--- src/rtl/nibble_serial_adder_pkg.sv ---
// Shared types and constants for the nibble-serial adder.
package nibble_serial_adder_pkg;

    localparam int NIBBLE_W = 4;

    typedef enum logic [1:0] {
        IDLE = 2'd0,
        RUN  = 2'd1,
        DONE = 2'd2
    } state_t;

endpackage

--- src/rtl/nibble_serial_adder_rca4.sv ---
// Combinational 4-bit ripple-carry stage built from full-adder cells.
// Also exposes the carry into bit 3 so the caller can form signed overflow.
module nibble_rca4
    import nibble_serial_adder_pkg::*;
(
    input  logic [NIBBLE_W-1:0] a,
    input  logic [NIBBLE_W-1:0] b,
    input  logic                ci,
    output logic [NIBBLE_W-1:0] s,
    output logic                co,
    output logic                c3
);

    logic [NIBBLE_W:0] c;

    assign c[0] = ci;

    for (genvar i = 0; i < NIBBLE_W; i++) begin : g_fa
        assign s[i]   = a[i] ^ b[i] ^ c[i];
        assign c[i+1] = (a[i] & b[i]) | (c[i] & (a[i] ^ b[i]));
    end

    assign co = c[NIBBLE_W];
    assign c3 = c[NIBBLE_W-1];

endmodule

--- src/rtl/nibble_serial_adder.sv ---
// Multi-precision adder: one 4-bit ripple stage reused NIB times, with a
// registered carry linking consecutive nibbles. Valid/ready on both sides.
module nibble_serial_adder
    import nibble_serial_adder_pkg::*;
#(
    parameter int WIDTH = 16
) (
    input  logic             clk,
    input  logic             rst,
    input  logic             in_valid,
    output logic             in_ready,
    input  logic [WIDTH-1:0] a,
    input  logic [WIDTH-1:0] b,
    input  logic             cin,
    output logic             out_valid,
    input  logic             out_ready,
    output logic [WIDTH-1:0] sum,
    output logic             cout,
    output logic             ovf,
    output logic             busy
);

    localparam int NIB = WIDTH / NIBBLE_W;
    localparam int IW  = $clog2(NIB);

    if ((WIDTH % NIBBLE_W) != 0 || WIDTH < 8) begin : g_bad_width
        $error("nibble_serial_adder: WIDTH must be a multiple of 4 and >= 8");
    end

    state_t           state;
    logic [IW-1:0]    idx;
    logic             carry;
    logic [WIDTH-1:0] a_r;
    logic [WIDTH-1:0] b_r;

    logic [NIBBLE_W-1:0] st_a;
    logic [NIBBLE_W-1:0] st_b;
    logic [NIBBLE_W-1:0] st_s;
    logic                st_co;
    logic                st_c3;

    // Current nibble of the latched operands feeds the single adder stage.
    assign st_a = a_r[idx*NIBBLE_W +: NIBBLE_W];
    assign st_b = b_r[idx*NIBBLE_W +: NIBBLE_W];

    nibble_rca4 u_rca (
        .a  (st_a),
        .b  (st_b),
        .ci (carry),
        .s  (st_s),
        .co (st_co),
        .c3 (st_c3)
    );

    // Handshake flags are pure decodes of the registered state.
    assign in_ready  = (state == IDLE);
    assign out_valid = (state == DONE);
    assign busy      = (state != IDLE);

    // FSM: accept operands, ripple one nibble per cycle, hold result until taken.
    always_ff @(posedge clk or posedge rst) begin
        if (rst) begin
            state <= IDLE;
            idx   <= '0;
            carry <= 1'b0;
            a_r   <= '0;
            b_r   <= '0;
            sum   <= '0;
            cout  <= 1'b0;
            ovf   <= 1'b0;
        end else begin
            case (state)
                IDLE: begin
                    if (in_valid) begin
                        a_r   <= a;
                        b_r   <= b;
                        carry <= cin;
                        sum   <= '0;
                        idx   <= '0;
                        state <= RUN;
                    end
                end
                RUN: begin
                    sum[idx*NIBBLE_W +: NIBBLE_W] <= st_s;
                    carry <= st_co;
                    idx   <= idx + 1'b1;
                    if (idx == IW'(NIB-1)) begin
                        cout  <= st_co;
                        ovf   <= st_c3 ^ st_co;
                        state <= DONE;
                    end
                end
                DONE: begin
                    if (out_ready) state <= IDLE;
                end
                default: state <= IDLE;
            endcase
        end
    end

endmodule

--- config.mk ---
export PLATFORM = asap7
export DESIGN_NAME = nibble_serial_adder
export DESIGN_NICKNAME = d
export VERILOG_FILES = /design/src/rtl/nibble_serial_adder_pkg.sv /design/src/rtl/nibble_serial_adder_rca4.sv /design/src/rtl/nibble_serial_adder.sv
export SDC_FILE = /design/constraint.sdc
export NUM_CORES = 1
export LEC_CHECK = 0
export ABC_AREA = 1
export ABC_CLOCK_PERIOD_IN_PS = 650
export BUFFER_PORTS_ARGS = -buffer_cell BUFx4_ASAP7_75t_R
export CAP_MARGIN = 20
export CORE_MARGIN = 1
export CORE_UTILIZATION = 47
export CORNER = TC
export DETAILED_ROUTE_END_ITERATION = 16
export PLACE_DENSITY = 0.7
export SYNTH_ARGS = -nofsm -noshare
export SYNTH_HDL_FRONTEND = slang
export SYNTH_SLANG_ARGS = --single-unit
--- constraint.sdc ---
# times in ps, capacitances in fF
create_clock -name clk -period 650 [get_ports clk]
set_clock_uncertainty 10 [all_clocks]
set_input_delay 130 -clock clk [delete_from_list [all_inputs] [get_ports clk]]
set_output_delay 130 -clock clk [all_outputs]
set_load 1 [all_outputs]
--- asap7_excerpts/config.mk ---
# Excerpt of asap7/config.mk
# The design's config.mk overrides what is set with ?=.
export DONT_USE_CELLS          = *x1p*_ASAP7* *xp*_ASAP7*
export DONT_USE_CELLS          += SDF* ICG*
export IO_PLACER_H             ?= M4
export IO_PLACER_V             ?= M5
export MIN_ROUTING_LAYER       ?= M2
export MIN_CLK_ROUTING_LAYER   ?= M4
export MAX_ROUTING_LAYER       ?= M7
--- asap7_excerpts/tech.lef ---
# Excerpt of asap7/lef/asap7_tech_1x_201209.lef
LAYER M2
  TYPE ROUTING ;
  DIRECTION HORIZONTAL ;
  WIDTH 0.018 ;
  PITCH 0.045 0.036 ;
END M2
LAYER M3
  TYPE ROUTING ;
  DIRECTION VERTICAL ;
  PITCH 0.036 ;
  WIDTH 0.018 ;
END M3
LAYER M4
  TYPE ROUTING ;
  DIRECTION HORIZONTAL ;
  PITCH 0.048 ;
  WIDTH 0.024 ;
END M4
LAYER M5
  TYPE ROUTING ;
  DIRECTION VERTICAL ;
  PITCH 0.048 ;
  WIDTH 0.024 ;
END M5
LAYER M6
  TYPE ROUTING ;
  DIRECTION HORIZONTAL ;
  PITCH 0.064 ;
  WIDTH 0.032 ;
END M6
LAYER M7
  TYPE ROUTING ;
  DIRECTION VERTICAL ;
  PITCH 0.064 ;
  WIDTH 0.032 ;
  TYPE ROUTING ;
  DIRECTION VERTICAL ;
END M7
# Excerpt of asap7/lef/asap7sc7p5t_28_R_1x_220121a.lef
SITE asap7sc7p5t
  CLASS CORE ;
  SIZE 0.054 BY 0.270 ;
END asap7sc7p5t
--- asap7_excerpts/setRC.tcl ---
# Excerpt of asap7/setRC.tcl
# Resistance in kohm and capacitance in fF, per um of wire. Final timing uses extracted values instead.
set_layer_rc -layer M2 -resistance 4.62311E-02 -capacitance 1.84542E-01
set_layer_rc -layer M3 -resistance 3.63251E-02 -capacitance 1.53955E-01
set_layer_rc -layer M4 -resistance 2.03083E-02 -capacitance 1.89434E-01
set_layer_rc -layer M5 -resistance 1.93005E-02 -capacitance 1.71593E-01
set_layer_rc -layer M6 -resistance 1.18619E-02 -capacitance 1.76146E-01
set_layer_rc -layer M7 -resistance 1.25311E-02 -capacitance 1.47030E-01
set_wire_rc -signal -resistance 3.23151E-02 -capacitance 1.73323E-01
set_wire_rc -clock -resistance 5.13971E-02 -capacitance 1.44549E-01
--- asap7_excerpts/cells.lib ---
/* Excerpt of the cell library that the flow read, with its values unchanged. Cells: for some kinds
   of gate, the type with the most instances after synthesis of the first run. Some cells of the
   worst setup path after synthesis of the first run are included. Some of that path's arcs have
   their delay table, with only the index points near the path's slews and loads. Where several
   tables fit an arc's edges, the slowest sets its delay; tables that set no delay on this path are
   left out. Further tables are examples, with their first few index points only. All files have the
   units and conditions of the first. Everything else is left out. */
/* asap7/lib/NLDM/asap7sc7p5t_AO_RVT_TT_nldm_211120.lib.gz */
library (asap7sc7p5t_AO_RVT_TT_nldm_211120) {
  delay_model : table_lookup;
  capacitive_load_unit (1,ff);
  leakage_power_unit : "1pW";
  time_unit : "1ps";
  voltage_unit : "1V";
  nom_temperature : 25;
  nom_voltage : 0.7;
  operating_conditions (PVT_0P7V_25C) {
    process : 1;
    temperature : 25;
    voltage : 0.7;
  }
  lu_table_template (delay_template_7x7_x1) {
    variable_1 : input_net_transition;
    variable_2 : total_output_net_capacitance;
  }
  cell (AOI21x1_ASAP7_75t_R) {
    area : 0.11664;
    pin (Y) {
      direction : output;
      function : "(!A1 * !B) + (!A2 * !B)";
      timing () {
        related_pin : "B";
        timing_sense : negative_unate;
        timing_type : combinational;
        when : "(A1 * !A2)";
        cell_rise (delay_template_7x7_x1) {
          index_1 ("20, 40");
          index_2 ("1.44, 2.88");
          values ( \
            "17.9231, 23.5692", \
            "23.2923, 30.0869" \
          );
        }
      }
    }
    pin (A1) {
      direction : input;
      capacitance : 1.11252;
    }
    pin (A2) {
      direction : input;
      capacitance : 0.963289;
    }
    pin (B) {
      direction : input;
      capacitance : 1.13437;
    }
  }
}
/* asap7/lib/NLDM/asap7sc7p5t_INVBUF_RVT_TT_nldm_220122.lib.gz */
library (asap7sc7p5t_INVBUF_RVT_TT_nldm_211120) {
  lu_table_template (delay_template_7x7_x1) {
    variable_1 : input_net_transition;
    variable_2 : total_output_net_capacitance;
  }
  cell (BUFx6f_ASAP7_75t_R) {
    area : 0.1458;
    pin (Y) {
      direction : output;
      function : "A";
      timing () {
        related_pin : "A";
        timing_sense : positive_unate;
        timing_type : combinational;
        cell_fall (delay_template_7x7_x1) {
          index_1 ("40, 80, 160");
          index_2 ("2.88, 5.76, 11.52");
          values ( \
            "27.2737, 29.6023, 33.501", \
            "35.5785, 38.1133, 42.1747", \
            "46.8189, 49.6562, 54.0969" \
          );
        }
      }
    }
    pin (A) {
      direction : input;
      capacitance : 1.20287;
    }
  }
  cell (INVx1_ASAP7_75t_R) {
    area : 0.04374;
    leakage_power () {
      value : 51.1588;
    }
    pin (Y) {
      direction : output;
      function : "!A";
      timing () {
        related_pin : "A";
        timing_sense : negative_unate;
        timing_type : combinational;
        cell_fall (delay_template_7x7_x1) {
          index_1 ("20, 40, 80, 160");
          index_2 ("1.44, 2.88");
          values ( \
            "13.3743, 18.4017", \
            "17.8226, 24.5832", \
            "23.7179, 33.1966", \
            "31.2389, 44.3655" \
          );
        }
      }
    }
    pin (A) {
      direction : input;
      capacitance : 0.619928;
    }
  }
}
/* asap7/lib/NLDM/asap7sc7p5t_OA_RVT_TT_nldm_211120.lib.gz */
library (asap7sc7p5t_OA_RVT_TT_nldm_211120) {
  lu_table_template (delay_template_7x7_x1) {
    variable_1 : input_net_transition;
    variable_2 : total_output_net_capacitance;
  }
  cell (OA21x2_ASAP7_75t_R) {
    area : 0.10206;
    leakage_power () {
      value : 177.822;
    }
    pin (Y) {
      direction : output;
      function : "(A1 * B) + (A2 * B)";
    }
    pin (A1) {
      direction : input;
      capacitance : 0.554684;
    }
    pin (A2) {
      direction : input;
      capacitance : 0.584891;
    }
    pin (B) {
      direction : input;
      capacitance : 0.572654;
    }
  }
  cell (OAI21x1_ASAP7_75t_R) {
    area : 0.11664;
    pin (Y) {
      direction : output;
      function : "(!A1 * !A2) + (!B)";
      timing () {
        related_pin : "B";
        timing_sense : negative_unate;
        timing_type : combinational;
        when : "(!A1 * A2)";
        cell_rise (delay_template_7x7_x1) {
          index_1 ("10, 20");
          index_2 ("0.72, 1.44");
          values ( \
            "7.60253, 9.22537", \
            "10.0604, 12.2765" \
          );
        }
      }
    }
    pin (A1) {
      direction : input;
      capacitance : 1.1124;
    }
    pin (A2) {
      direction : input;
      capacitance : 0.952497;
    }
    pin (B) {
      direction : input;
      capacitance : 1.25069;
    }
  }
}
/* asap7/lib/NLDM/asap7sc7p5t_SEQ_RVT_TT_nldm_220123.lib */
library (asap7sc7p5t_SEQ_RVT_TT_nldm_220123) {
  power_lut_template (passive_power_template_7x1) {
    variable_1 : input_transition_time;
  }
  cell (DFFASRHQNx1_ASAP7_75t_R) {
    area : 0.37908;
    leakage_power () {
      value : 288.555;
    }
    pin (QN) {
      direction : output;
      function : "IQN";
    }
    pin (CLK) {
      direction : input;
      capacitance : 0.462899;
      internal_power () {
        when : "(!D * !RESETN * !SETN * !QN)";
        rise_power (passive_power_template_7x1) {
          index_1 ("5, 10, 20");
          values ( \
            "0.267014, 0.264108, 0.259228" \
          );
        }
      }
    }
    pin (D) {
      direction : input;
      capacitance : 0.561679;
    }
    pin (RESETN) {
      direction : input;
      capacitance : 0.73979;
    }
    pin (SETN) {
      direction : input;
      capacitance : 1.07945;
    }
    ff (IQN,IQNN) {
      clear : "!SETN";
      clocked_on : "CLK";
      next_state : "!D";
      preset : "!RESETN";
    }
  }
}
/* asap7/lib/NLDM/asap7sc7p5t_SIMPLE_RVT_TT_nldm_211120.lib.gz */
library (asap7sc7p5t_SIMPLE_RVT_TT_nldm_211120) {
  lu_table_template (delay_template_7x7_x1) {
    variable_1 : input_net_transition;
    variable_2 : total_output_net_capacitance;
  }
  cell (FAx1_ASAP7_75t_R) {
    area : 0.20412;
    pin (CON) {
      direction : output;
      function : "(!A * !B) + (!A * !CI) + (!B * !CI)";
      timing () {
        related_pin : "B";
        timing_sense : negative_unate;
        timing_type : combinational;
        when : "(A * !CI)";
        cell_fall (delay_template_7x7_x1) {
          index_1 ("10, 20, 40");
          index_2 ("0.72, 1.44, 2.88, 5.76");
          values ( \
            "17.213, 21.5257, 29.8683, 46.3445", \
            "20.4718, 24.7767, 33.1976, 49.7263", \
            "26.1427, 31.0518, 39.6323, 56.3047" \
          );
        }
      }
    }
    pin (SN) {
      direction : output;
      function : "(A * B * !CI) + (A * !B * CI) + (!A * B * CI) + (!A * !B * !CI)";
    }
    pin (A) {
      direction : input;
      capacitance : 1.82696;
    }
    pin (B) {
      direction : input;
      capacitance : 1.99671;
    }
    pin (CI) {
      direction : input;
      capacitance : 1.49446;
    }
  }
  cell (NAND2x1_ASAP7_75t_R) {
    area : 0.08748;
    leakage_power () {
      value : 91.2355;
    }
    pin (Y) {
      direction : output;
      function : "(!A) + (!B)";
      timing () {
        related_pin : "B";
        timing_sense : negative_unate;
        timing_type : combinational;
        cell_rise (delay_template_7x7_x1) {
          index_1 ("5, 10, 20");
          index_2 ("2.88, 5.76, 11.52");
          values ( \
            "17.3441, 28.825, 51.5979", \
            "19.0423, 30.5922, 53.3917", \
            "22.6515, 34.1504, 57.0868" \
          );
        }
      }
    }
    pin (A) {
      direction : input;
      capacitance : 0.990183;
    }
    pin (B) {
      direction : input;
      capacitance : 0.990331;
    }
  }
}
Use of the excerpt's cells after synthesis of the first run
{"lib_cell": "DFFASRHQNx1", "n": 55, "area_um2": 20.849}
{"lib_cell": "INVx1", "n": 44, "area_um2": 1.925}
{"lib_cell": "NAND2x1", "n": 38, "area_um2": 3.324}
{"lib_cell": "OA21x2", "n": 33, "area_um2": 3.368}
{"lib_cell": "OAI21x1", "n": 27, "area_um2": 3.149}
{"lib_cell": "AOI21x1", "n": 5, "area_um2": 0.583}
{"lib_cell": "FAx1", "n": 4, "area_um2": 0.816}
{"lib_cell": "BUFx6f", "n": 4, "area_um2": 0.583}
{"lib_cell": "types not in the excerpt (16)", "n": 67, "area_um2": 6.823}
{"lib_cell": "all cells", "n": 277, "area_um2": 41.422}

Cell delays on the worst setup path before layout of the first run
Ideal clock, no wire load.
{"block": "synth_launch", "path_kind": "register to register", "launch_clk_at_ps": 0.0}
{"lib_cell": "DFFASRHQNx1", "arc": "CLK->QN", "edge_in_out": "rise->fall", "input_transition_ps": 0.0, "output_load_fF": 3.17, "arc_delay_ps": 66.8, "t_out_ps": 66.8}
{"lib_cell": "BUFx6f", "arc": "A->Y", "edge_in_out": "fall->fall", "input_transition_ps": 40.0, "output_load_fF": 9.85, "arc_delay_ps": 32.4, "t_out_ps": 99.2}
{"lib_cell": "NAND2x1", "arc": "B->Y", "edge_in_out": "fall->rise", "input_transition_ps": 16.7, "output_load_fF": 6.55, "arc_delay_ps": 36.1, "t_out_ps": 135.4}
{"lib_cell": "OAI22x1", "arc": "B2->Y", "edge_in_out": "rise->fall", "input_transition_ps": 67.0, "output_load_fF": 1.13, "arc_delay_ps": 20.2, "t_out_ps": 155.5}
{"lib_cell": "AOI21x1", "arc": "B->Y", "edge_in_out": "fall->rise", "input_transition_ps": 26.4, "output_load_fF": 2.00, "arc_delay_ps": 22.0, "t_out_ps": 177.5}
{"lib_cell": "FAx1", "arc": "B->CON", "edge_in_out": "rise->fall", "input_transition_ps": 29.3, "output_load_fF": 1.49, "arc_delay_ps": 28.0, "t_out_ps": 205.5}
{"lib_cell": "FAx1", "arc": "CI->CON", "edge_in_out": "fall->rise", "input_transition_ps": 34.4, "output_load_fF": 0.62, "arc_delay_ps": 26.8, "t_out_ps": 232.4}
{"lib_cell": "INVx1", "arc": "A->Y", "edge_in_out": "rise->fall", "input_transition_ps": 37.9, "output_load_fF": 1.83, "arc_delay_ps": 19.1, "t_out_ps": 251.5}
{"lib_cell": "FAx1", "arc": "A->CON", "edge_in_out": "fall->rise", "input_transition_ps": 21.2, "output_load_fF": 1.56, "arc_delay_ps": 31.0, "t_out_ps": 282.4}
{"lib_cell": "INVx1", "arc": "A->Y", "edge_in_out": "rise->fall", "input_transition_ps": 47.8, "output_load_fF": 1.83, "arc_delay_ps": 20.9, "t_out_ps": 303.4}
{"lib_cell": "FAx1", "arc": "A->CON", "edge_in_out": "fall->rise", "input_transition_ps": 23.3, "output_load_fF": 2.90, "arc_delay_ps": 42.1, "t_out_ps": 345.5}
{"lib_cell": "FAx1", "arc": "CON->SN", "edge_in_out": "rise->fall", "input_transition_ps": 69.5, "output_load_fF": 2.28, "arc_delay_ps": 34.3, "t_out_ps": 379.8}
{"lib_cell": "OR3x1", "arc": "B->Y", "edge_in_out": "fall->fall", "input_transition_ps": 53.4, "output_load_fF": 1.25, "arc_delay_ps": 40.4, "t_out_ps": 420.2}
{"lib_cell": "OAI21x1", "arc": "B->Y", "edge_in_out": "fall->rise", "input_transition_ps": 16.5, "output_load_fF": 0.56, "arc_delay_ps": 8.7, "t_out_ps": 429.0}
{"block": "synth_capture", "arrival_ps": 429.0, "t_required_ps": 613.1, "setup_slack_ps": 184.1}

==> flow_metrics.env, run 1 <==
export IMPL_final_setup_tns_ps=0
export IMPL_utilization_pct=59.5
export IMPL_antenna_left=0
export IMPL_hold_class="reg -> reg"
export IMPL_outcome="completed"
export IMPL_grt_max_degree=56
export IMPL_rr_worst_depth=11
export IMPL_setup_viol=0
export IMPL_synth_top_cell_area_share_pct=50.3
export IMPL_drcViolationCount=0
export IMPL_numCtsBuffers=5
export IMPL_dpl_cell_area_um2=50.5
export IMPL_fmax_mhz=1820
export IMPL_cts_sinks=55
export IMPL_die_h_um=11.4
export IMPL_p_sw_uw=275
export IMPL_p_int_uw=335
export IMPL_yosys_most_used_dff="DFFASRHQNx1"
export IMPL_place_gp_congestion=0.537
export IMPL_clock_latency_ps=59
export IMPL_yosysWarnings=1
export IMPL_leakage_uw=0.0334
export IMPL_die_area_um2=130
export IMPL_power_frac_clock_pct=6.4
export IMPL_track_usage_pct=7.14
export IMPL_clkTransAtPathRegs_ps=47
export IMPL_grt_remaining_overflow=0
export IMPL_path_depth=11
export IMPL_holdCritStartpoint="sum[13]"
export IMPL_grt_pass1_vias=2503
export IMPL_crit_required_ps=678
export IMPL_crit_chain="NAND2x1 -> INVx2 -> AOI22x1 -> OAI21x1 -> FAx1 -> INVx1 -> FAx1 -> INVx1 -> FAx1 -> OR3x1 -> OAI21x1"
export IMPL_cts_buffer_depth=2
export IMPL_rsz0062_at_grt="no"
export IMPL_htree_levels=2
export IMPL_yosysMostFrequentCell="DFFASRHQNx1"
export IMPL_hold_depth=1
export IMPL_antenna_cells=0
export IMPL_die_x_um=11.4
export IMPL_power_density_mw_per_mm2=12000
export IMPL_cp_arrival_ps=578
export IMPL_crit_type="reg -> reg"
export IMPL_crit_top_cell="FAx1"
export IMPL_hold_buffers=0
export IMPL_drt_wirelength_per_cell_um=1.54
export IMPL_ys_types=24
export IMPL_synth_area_top_cells="DFFASRHQNx1 (50%), OA21x2 (8.1%), NAND2x1 (8.0%), OAI21x1 (7.6%), INVx1 (4.6%)"
export IMPL_fin_nets=426
export IMPL_cts_setup_buffers=0
export IMPL_finalCriticalPeriod_ps=550
export IMPL_drt_wl_total_um=699
export IMPL_synth_area_leader_cell="DFFASRHQNx1"
export IMPL_fin_crit_sh_pct=84.6
export IMPL_async_reset_ff_share_pct=100
export IMPL_cts_resized=0
export IMPL_cp_end_kind="register"
export IMPL_start_util_pct=48.3
export IMPL_n_fill_cell=480
export IMPL_vias=2624
export IMPL_cts_tree="built"
export IMPL_crit_path_max_fanout=12
export IMPL_worst_pin_slew_ps=244
export IMPL_synthTopCellsByCount="DFFASRHQNx1 (55), INVx1 (44), NAND2x1 (38), OA21x2 (33), OAI21x1 (27)"
export IMPL_rows=34
export IMPL_sw_frac_of_total_pct=45.1
export IMPL_comb_power_share_pct=60.9
export IMPL_io_pin_count=58
export IMPL_hold_viol=0
export IMPL_design_area_um2=51.1
export IMPL_cts_root_buffer="BUFx2"
export IMPL_synth_seq_cells=55
export IMPL_area_growth_synth_to_final_pct=23.3
export IMPL_power_frac_seq_pct=32.7
export IMPL_ir_drop_mv=4.76
export IMPL_timing_rr_start="idx[1]"
export IMPL_critPathLaunch="idx[1]"
export IMPL_ys_seq_area_share_pct=50.3
export IMPL_synthCells=277
export IMPL_slowest_delay_ps=119
export IMPL_worstSetupStartpointType="register"
export IMPL_critPathTopFamily="adder cells"
export IMPL_syn_area_per_cell_um2=0.150
export IMPL_maxSlewViolCount=0
export IMPL_drt_iter0_markers=36
export IMPL_port_buffers=57
export IMPL_synthesis_area_um2=41.4
export IMPL_core_area_um2=85.8
export IMPL_crit_slowest_cell="DFFASRHQNx1"
export IMPL_max_cap_violations=0
export IMPL_grt_first_pass_wirelength_mm=1.17
export IMPL_vias_per_cell=5.79
export IMPL_post_dp_hpwl_um=551
export IMPL_crit_buf_inv=3
export IMPL_drt_pass1_iterations=2
export IMPL_relSlewSlack_pct=23.8
export IMPL_drive_gt1_share_pct=29.9
## routing by layer
metal  share of wire [%]  vias up  routed length [um]  GRT usage [%]
M1                     -     1032                   -              -
M2                    39     1443                 271           16.1
M3                    48      118                 335           13.8
M4                   8.7       31                  61           3.03
M5                   4.4        0                  31           2.28
M6                     0        0                   0              0
M7                     0        -                   0              0
## layout make-up
type,count,area (um2),area share (%)
Inverter,46,2.06,4.03
Multi-Input combinational cell,163,17.3,33.8
Tap cell,68,1.98,3.88
Sequential cell,55,20.8,40.8
Timing Repair Buffer,59,5.99,11.7
Clock buffer,6,0.437,0.857
Tie cell,55,2.41,4.71
Clock inverter,1,0.0729,0.143
## state kept, by name, indices dropped and copies added, names as in the netlist
| signal | flops |
|---|---|
| idx | 2 |
| a_r | 16 |
| b_r | 16 |
| ovf | 1 |
| cout | 1 |
| carry | 1 |
| sum | 16 |
| state | 2 |
## worst register-to-register path: stages (launching register included)
cell and delay (ps):
DFFASRHQNx1 119, NAND2x1 73, INVx2 37, AOI22x1 27, OAI21x1 19, FAx1 29, INVx1 20, FAx1 33
INVx1 22, FAx1 87, OR3x1 47, OAI21x1 9
## cells by family (layout without fill, tap and decap cells)
logic type               Yosys count  count (layout)  share of synthesized area [%]
buffers and inverters             58             112                           7.88
AND/OR/NAND/NOR                   75              75                           17.1
XOR/XNOR                           1               1                          0.387
other                              1              55                          0.106
adder cells (fa/ha/maj)            4               4                           1.97
AO/OA/AOI/OAI                     83              83                           22.2
flip-flops                        55              55                           50.3
## placed cells by master (no fill, tap or decap)
| master | Yosys | layout |
|---|---|---|
| AO21x1 | 9 | 9 |
| OR3x1 | 12 | 12 |
| OA21x2 | 33 | 33 |
| DFFASRHQNx1 | 55 | 55 |
| FAx1 | 4 | 4 |
| XNOR2x2 | 1 | 1 |
| OAI22x1 | 2 | 2 |
| INVx1 | 44 | 43 |
| NAND2x2 | 2 | 2 |
| AOI21x1 | 5 | 5 |
| NAND2x1 | 38 | 38 |
| BUFx3 | 4 | 2 |
| BUFx2 | 4 | 6 |
| AOI22x1 | 6 | 6 |
| INVx3 | 0 | 1 |
| NAND3x1 | 4 | 4 |
| TIEHIx1 | 1 | 55 |
| INVx2 | 2 | 3 |
| NOR3x1 | 1 | 1 |
| NOR2x1 | 8 | 8 |
| AO22x1 | 1 | 1 |
| AND2x2 | 9 | 9 |
| OAI21x1 | 27 | 27 |
| AND2x4 | 1 | 1 |
| BUFx4 | 0 | 57 |
## per-stage QoR
step	hold slack, ps	worst slack, ps	cells	total power [uW]
finish	43.5	100	453	611
detailed placement	46.8	104	446	577
global route	46.1	75.3	453	637
floorplan	44.8	184	331	524
global placement	46.6	110	446	576
CTS	44.1	98.6	453	614
## final timing paths
check                      endpoint  slack [ps]
max in group asynchronous       ovf         457
setup / recovery             sum[3]         100
min in group asynchronous    a_r[4]         114
setup reg to reg             sum[3]         100
hold reg to reg             sum[13]          44
hold / removal              sum[13]          44
## power by group through the flow
stage	combinational [uW]	sequential (uW)	clock, uW
after floorplan	329	195	0
after global placement	372	204	0
after detailed placement	373	204	0
after CTS	374	200	39.9
after global routing	392	203	42.4
final	372	200	39.4
Power figures use the tool's default switching activity.
==> run 2, diff against run 1 <==
Settings changed: ABC_CLOCK_PERIOD_IN_PS 650 to 530.
Clock period 650 ps to 530 ps, I/O delays scaled along.
==> flow_metrics.env, run 2 (synthesis gave the netlist of run 1 again) <==
export IMPL_io_pin_count=58
export IMPL_final_cell_mix="BUFx4 (57), DFFASRHQNx1 (55), TIEHIx1 (55)"
export IMPL_grt_max_degree=56
export IMPL_die_area_um2=130
export IMPL_cts_root_buffer="BUFx2"
export IMPL_holdCritStartpoint="sum[0]"
export IMPL_wl_m2_um=277
export IMPL_vias=2687
export IMPL_numCtsBuffers=5
export IMPL_crit_type="reg -> reg"
export IMPL_cts_resized=0
export IMPL_drt_wirelength_per_cell_um=1.56
export IMPL_cts_tree="built"
export IMPL_wl_m4_um=59
export IMPL_clkTransAtPathRegs_ps=47
export IMPL_drt_wl_total_um=715
export IMPL_grt_remaining_overflow=0
export IMPL_start_util_pct=48.3
export IMPL_critPathLaunch="idx[0]"
export IMPL_finalCriticalPeriod_ps=500
export IMPL_maxSlewViolCount=0
export IMPL_fmax_mhz=2000
export IMPL_ir_drop_mv=5.02
export IMPL_timing_rr_start="idx[0]"
export IMPL_vias_per_cell=5.87
export IMPL_grt_pass1_vias=2549
export IMPL_post_dp_hpwl_um=560
export IMPL_drcViolationCount=0
export IMPL_drt_pass1_iterations=4
export IMPL_rsz0062_at_grt="no"
export IMPL_cp_end_kind="register"
export IMPL_drt_iter0_markers=99
export IMPL_outcome="completed"
export IMPL_clock_latency_ps=59
export IMPL_hold_buffers=0
export IMPL_htree_levels=2
export IMPL_cts_sinks=55
export IMPL_hold_viol=0
export IMPL_fin_crit_sh_pct=94.4
export IMPL_die_x_um=11.4
export IMPL_grt_first_pass_wirelength_mm=1.21
export IMPL_setup_viol=0
export IMPL_fin_nets=431
export IMPL_core_area_um2=85.8
export IMPL_crit_path_max_fanout=8
export IMPL_place_gp_congestion=0.547
export IMPL_final_setup_tns_ps=0
export IMPL_antenna_left=0
export IMPL_crit_required_ps=558
export IMPL_max_cap_violations=0
export IMPL_antenna_cells=0
export IMPL_whs_ps=43.6
export IMPL_drive_gt1_share_pct=30.8
export IMPL_die_h_um=11.4
export IMPL_final_common_cell="BUFx4"
export IMPL_hold_class="reg -> reg"
export IMPL_routed_wl_m3_um=348
export IMPL_track_usage_pct=7.29
export IMPL_cp_arrival_ps=528
export IMPL_worst_pin_slew_ps=238
export IMPL_cts_buffer_depth=2
export IMPL_relSlewSlack_pct=25.6
export IMPL_top_regs="a_r: 16 flops, b_r: 16 flops, sum: 16 flops"
export IMPL_leakage_uw=0.0345
export IMPL_port_buffers=57
export IMPL_power_density_mw_per_mm2=14900
export IMPL_area_growth_synth_to_final_pct=25.0
export IMPL_rows=34
export IMPL_worstSetupStartpointType="register"
[run 2: cell types whose count changed in the layout (fill, tap and decap cells not counted)]
cell    delta
BUFx10     +1
BUFx2      -1
BUFx3      +4
BUFx6f     +1
BUFx8      +1
INVx3      -1
[run 2: where the power goes]
| group | total (uW) | leakage (uW) | switching [uW] | internal (uW) |
|---|---|---|---|---|
| logic | 470 | 0.0238 | 264 | 207 |
| registers | 242 | 0.00976 | 44.0 | 198 |
| clock network | 60.1 | 0.000887 | 36.1 | 23.9 |
[run 2: stage by stage]
step	setup WS [ps]	utilization, %	total power, uW	std cells	instance area (um2)
after floorplan	64.1	-	643	331	43.8
after global placement	35.5	59.4	714	450	51.0
after detailed placement	24.6	59.4	717	450	51.0
after CTS	19.0	60.3	774	457	51.7
after global routing	10.9	60.4	806	458	51.8
final	29.6	60.4	773	458	51.8
[run 2: path summary, 6_finish.rpt]
path,to,slack (ps),cells after the start
worst min register to register,sum[0],44,1
max in group asynchronous,b_r[14],368,2
min in group asynchronous,a_r[6],92,2
worst max register to register,sum[3],30,12
worst min-delay path,sum[0],44,1
worst max-delay path,sum[3],30,12
[run 2: critical path: stages, from the launching register on]
cell and delay, ps:
DFFASRHQNx1 81, INVx1 21, NAND2x1 42, OAI22x1 26
AOI21x1 23, FAx1 29, FAx1 28, INVx1 19
FAx1 33, INVx1 22, FAx1 87, OR3x1 47
OAI21x1 9
[run 2: final cells by class]
| cell class | instances | area (um2) |
|---|---|---|
| Sequential cell | 55 | 20.8 |
| Tap cell | 68 | 1.98 |
| Tie cell | 55 | 2.41 |
| Timing Repair Buffer | 64 | 6.49 |
| Clock buffer | 7 | 0.744 |
| Inverter | 46 | 2.06 |
| Multi-Input combinational cell | 163 | 17.3 |
| Fill cell | 507 | 34.0 |
[run 2: routing by layer]
metal	up-vias	global-route usage, %	share of wire, %
M4	33	2.62	8.3
M6	0	0	0
M1	1042	-	-
M5	0	2.15	4.1
M3	121	14.0	49
M7	-	0	0
M2	1491	17.2	39
[run 2: timing repair]
action | CTS | global route
endpoints found under the hold margin | 0 | 0
setup buffers | 0 | 1
endpoints found under the setup margin | 0 | 4
==> run 3, diff against run 2 <==
Settings changed: ABC_CLOCK_PERIOD_IN_PS 530 to 404, CORE_MARGIN 1 to not set, PLACE_DENSITY 0.7 to 0.73.
Clock period 530 ps to 404 ps, I/O delays scaled along.
==> flow_metrics.env, run 3 (synthesis gave the netlist of run 1 again) <==
export IMPL_drcViolationCount=0
export IMPL_cp_end_kind="register"
export IMPL_crit_required_ps=433
export IMPL_dpl_cell_area_um2=52.4
export IMPL_drive_gt1_share_pct=34.3
export IMPL_routed_wl_m3_um=381
export IMPL_critPathLaunch="idx[0]"
export IMPL_worst_pin_slew_ps=238
export IMPL_clock_latency_ps=60
export IMPL_rr_endpoint="sum[3]"
export IMPL_grt_pass1_vias=2663
export IMPL_final_common_cell="BUFx4"
export IMPL_place_gp_congestion=0.533
export IMPL_die_h_um=11.4
export IMPL_die_x_um=11.4
export IMPL_die_area_um2=130
export IMPL_crit_type="reg -> reg"
export IMPL_grt_max_degree=56
export IMPL_rr_worst_depth=13
export IMPL_rows=34
export IMPL_fin_crit_sh_pct=107
export IMPL_final_cell_mix="BUFx4 (57), DFFASRHQNx1 (55), TIEHIx1 (55)"
export IMPL_cts_buffer_depth=2
export IMPL_grt_remaining_overflow=0
export IMPL_vias=2739
export IMPL_m3_usage_pct=15.5
export IMPL_min_to="b_r[1]"
export IMPL_rsz0062_at_grt="yes"
export IMPL_drt_wl_total_um=741
export IMPL_antenna_cells=0
export IMPL_holdCritStartpoint="b[1]"
export IMPL_cp_arrival_ps=463
export IMPL_max_cap_violations=0
export IMPL_timing_rr_start="idx[0]"
export IMPL_drt_pass1_iterations=3
export IMPL_fmax_mhz=2310
export IMPL_vias_per_cell=5.75
export IMPL_cts_root_buffer="BUFx2"
export IMPL_violations="setup timing"
export IMPL_finalCriticalPeriod_ps=434
export IMPL_htree_levels=2
export IMPL_grt_first_pass_wirelength_mm=1.23
export IMPL_outcome="finished with violations"
export IMPL_grtUsagem2_pct=16.0
export IMPL_grt_busiest_layer="M2"
export IMPL_cts_tree="built"
export IMPL_crit_path_max_fanout=6
export IMPL_relSlewSlack_pct=25.7
export IMPL_area_growth_synth_to_final_pct=29.4
export IMPL_wl_m2_um=267
export IMPL_numCtsBuffers=5
export IMPL_drt_iter0_markers=74
export IMPL_post_dp_hpwl_um=583
export IMPL_io_pin_count=58
export IMPL_hold_class="in -> reg"
export IMPL_whs_ps=29.2
export IMPL_utilization_pct=62.5
export IMPL_n_fill_cell=505
export IMPL_grt_m4_usage_pct=2.97
export IMPL_track_usage_pct=7.49
export IMPL_wl_m4_um=61
export IMPL_setup_viol=6
export IMPL_top_regs="a_r: 16 flops, b_r: 16 flops, sum: 16 flops"
export IMPL_cts_sinks=55
export IMPL_core_area_um2=85.8
export IMPL_hold_viol=0
export IMPL_r2r_slack_ps=-30
export IMPL_hold_depth=2
export IMPL_maxSlewViolCount=0
export IMPL_port_buffers=57
export IMPL_start_util_pct=48.3
export IMPL_final_setup_worst_slack_ps=-29.6
export IMPL_drt_wirelength_per_cell_um=1.56
export IMPL_clkTransAtPathRegs_ps=50
export IMPL_antenna_left=0
export IMPL_worstSetupStartpointType="register"
export IMPL_fin_nets=448
export IMPL_design_area_um2=53.6
run 3: cell count changes in the layout (fill, tap and decap cells not counted):
cell / previous run / this run
INVx3: 0 / 1
BUFx6f: 1 / 3
NAND2x1: 38 / 36
BUFx3: 6 / 21
NAND2x2: 2 / 4
run 3: layer usage:
metal | up-vias | part of all wire [%]
M7 | - | 0
M6 | 0 | 0
M5 | 0 | 4.2
M4 | 34 | 8.2
M3 | 125 | 51
M2 | 1502 | 36
M1 | 1078 | -
run 3: how the worst max path moves through the flow:
stage	to	slack, ps
floorplan	sum[3]	-46
global placement	sum[7]	-11
detailed placement	sum[7]	-21
CTS	sum[3]	-27
global route	sum[3]	-44
finish	sum[3]	-30
run 3: critical path, stage by stage (launching register included):
cell	delay (ps)
DFFASRHQNx1	71
BUFx3	30
NAND2x2	20
OAI22x1	16
AOI21x1	22
FAx1	29
FAx1	28
INVx1	18
FAx1	29
INVx1	19
FAx1	52
BUFx3	26
OR3x1	32
OAI21x1	10
run 3: timing repair:
action,CTS,global route
setup endpoints to repair,9,7
gates resized for setup,0,0
hold buffers,0,0
hold endpoints to repair,0,0
setup buffers,2,2
run 3: area by class of cell:
type	count	area, um2	share of cell area (%)
timing repair buffer	81	8.09	15.1
tap	68	1.98	3.70
clock buffer	7	0.744	1.39
inverter	46	2.06	3.84
clock inverter	1	0.0729	0.136
tie	55	2.41	4.49
sequential	55	20.8	38.9
multi-input combinational	163	17.4	32.4
run 3: stage by stage:
stage	worst slack [ps]	TNS, ps	cells
floorplan	-45.8	-205	331
global placement	-11.1	-34.6	464
detailed placement	-20.7	-90.9	464
CTS	-27.4	-111	474
global route	-44.3	-214	476
finish	-29.6	-123	476
Power of run 3 is left out: the tool's default activity adds up to more than one toggle a clock period on the data nets, which glitch-free logic cannot reach.
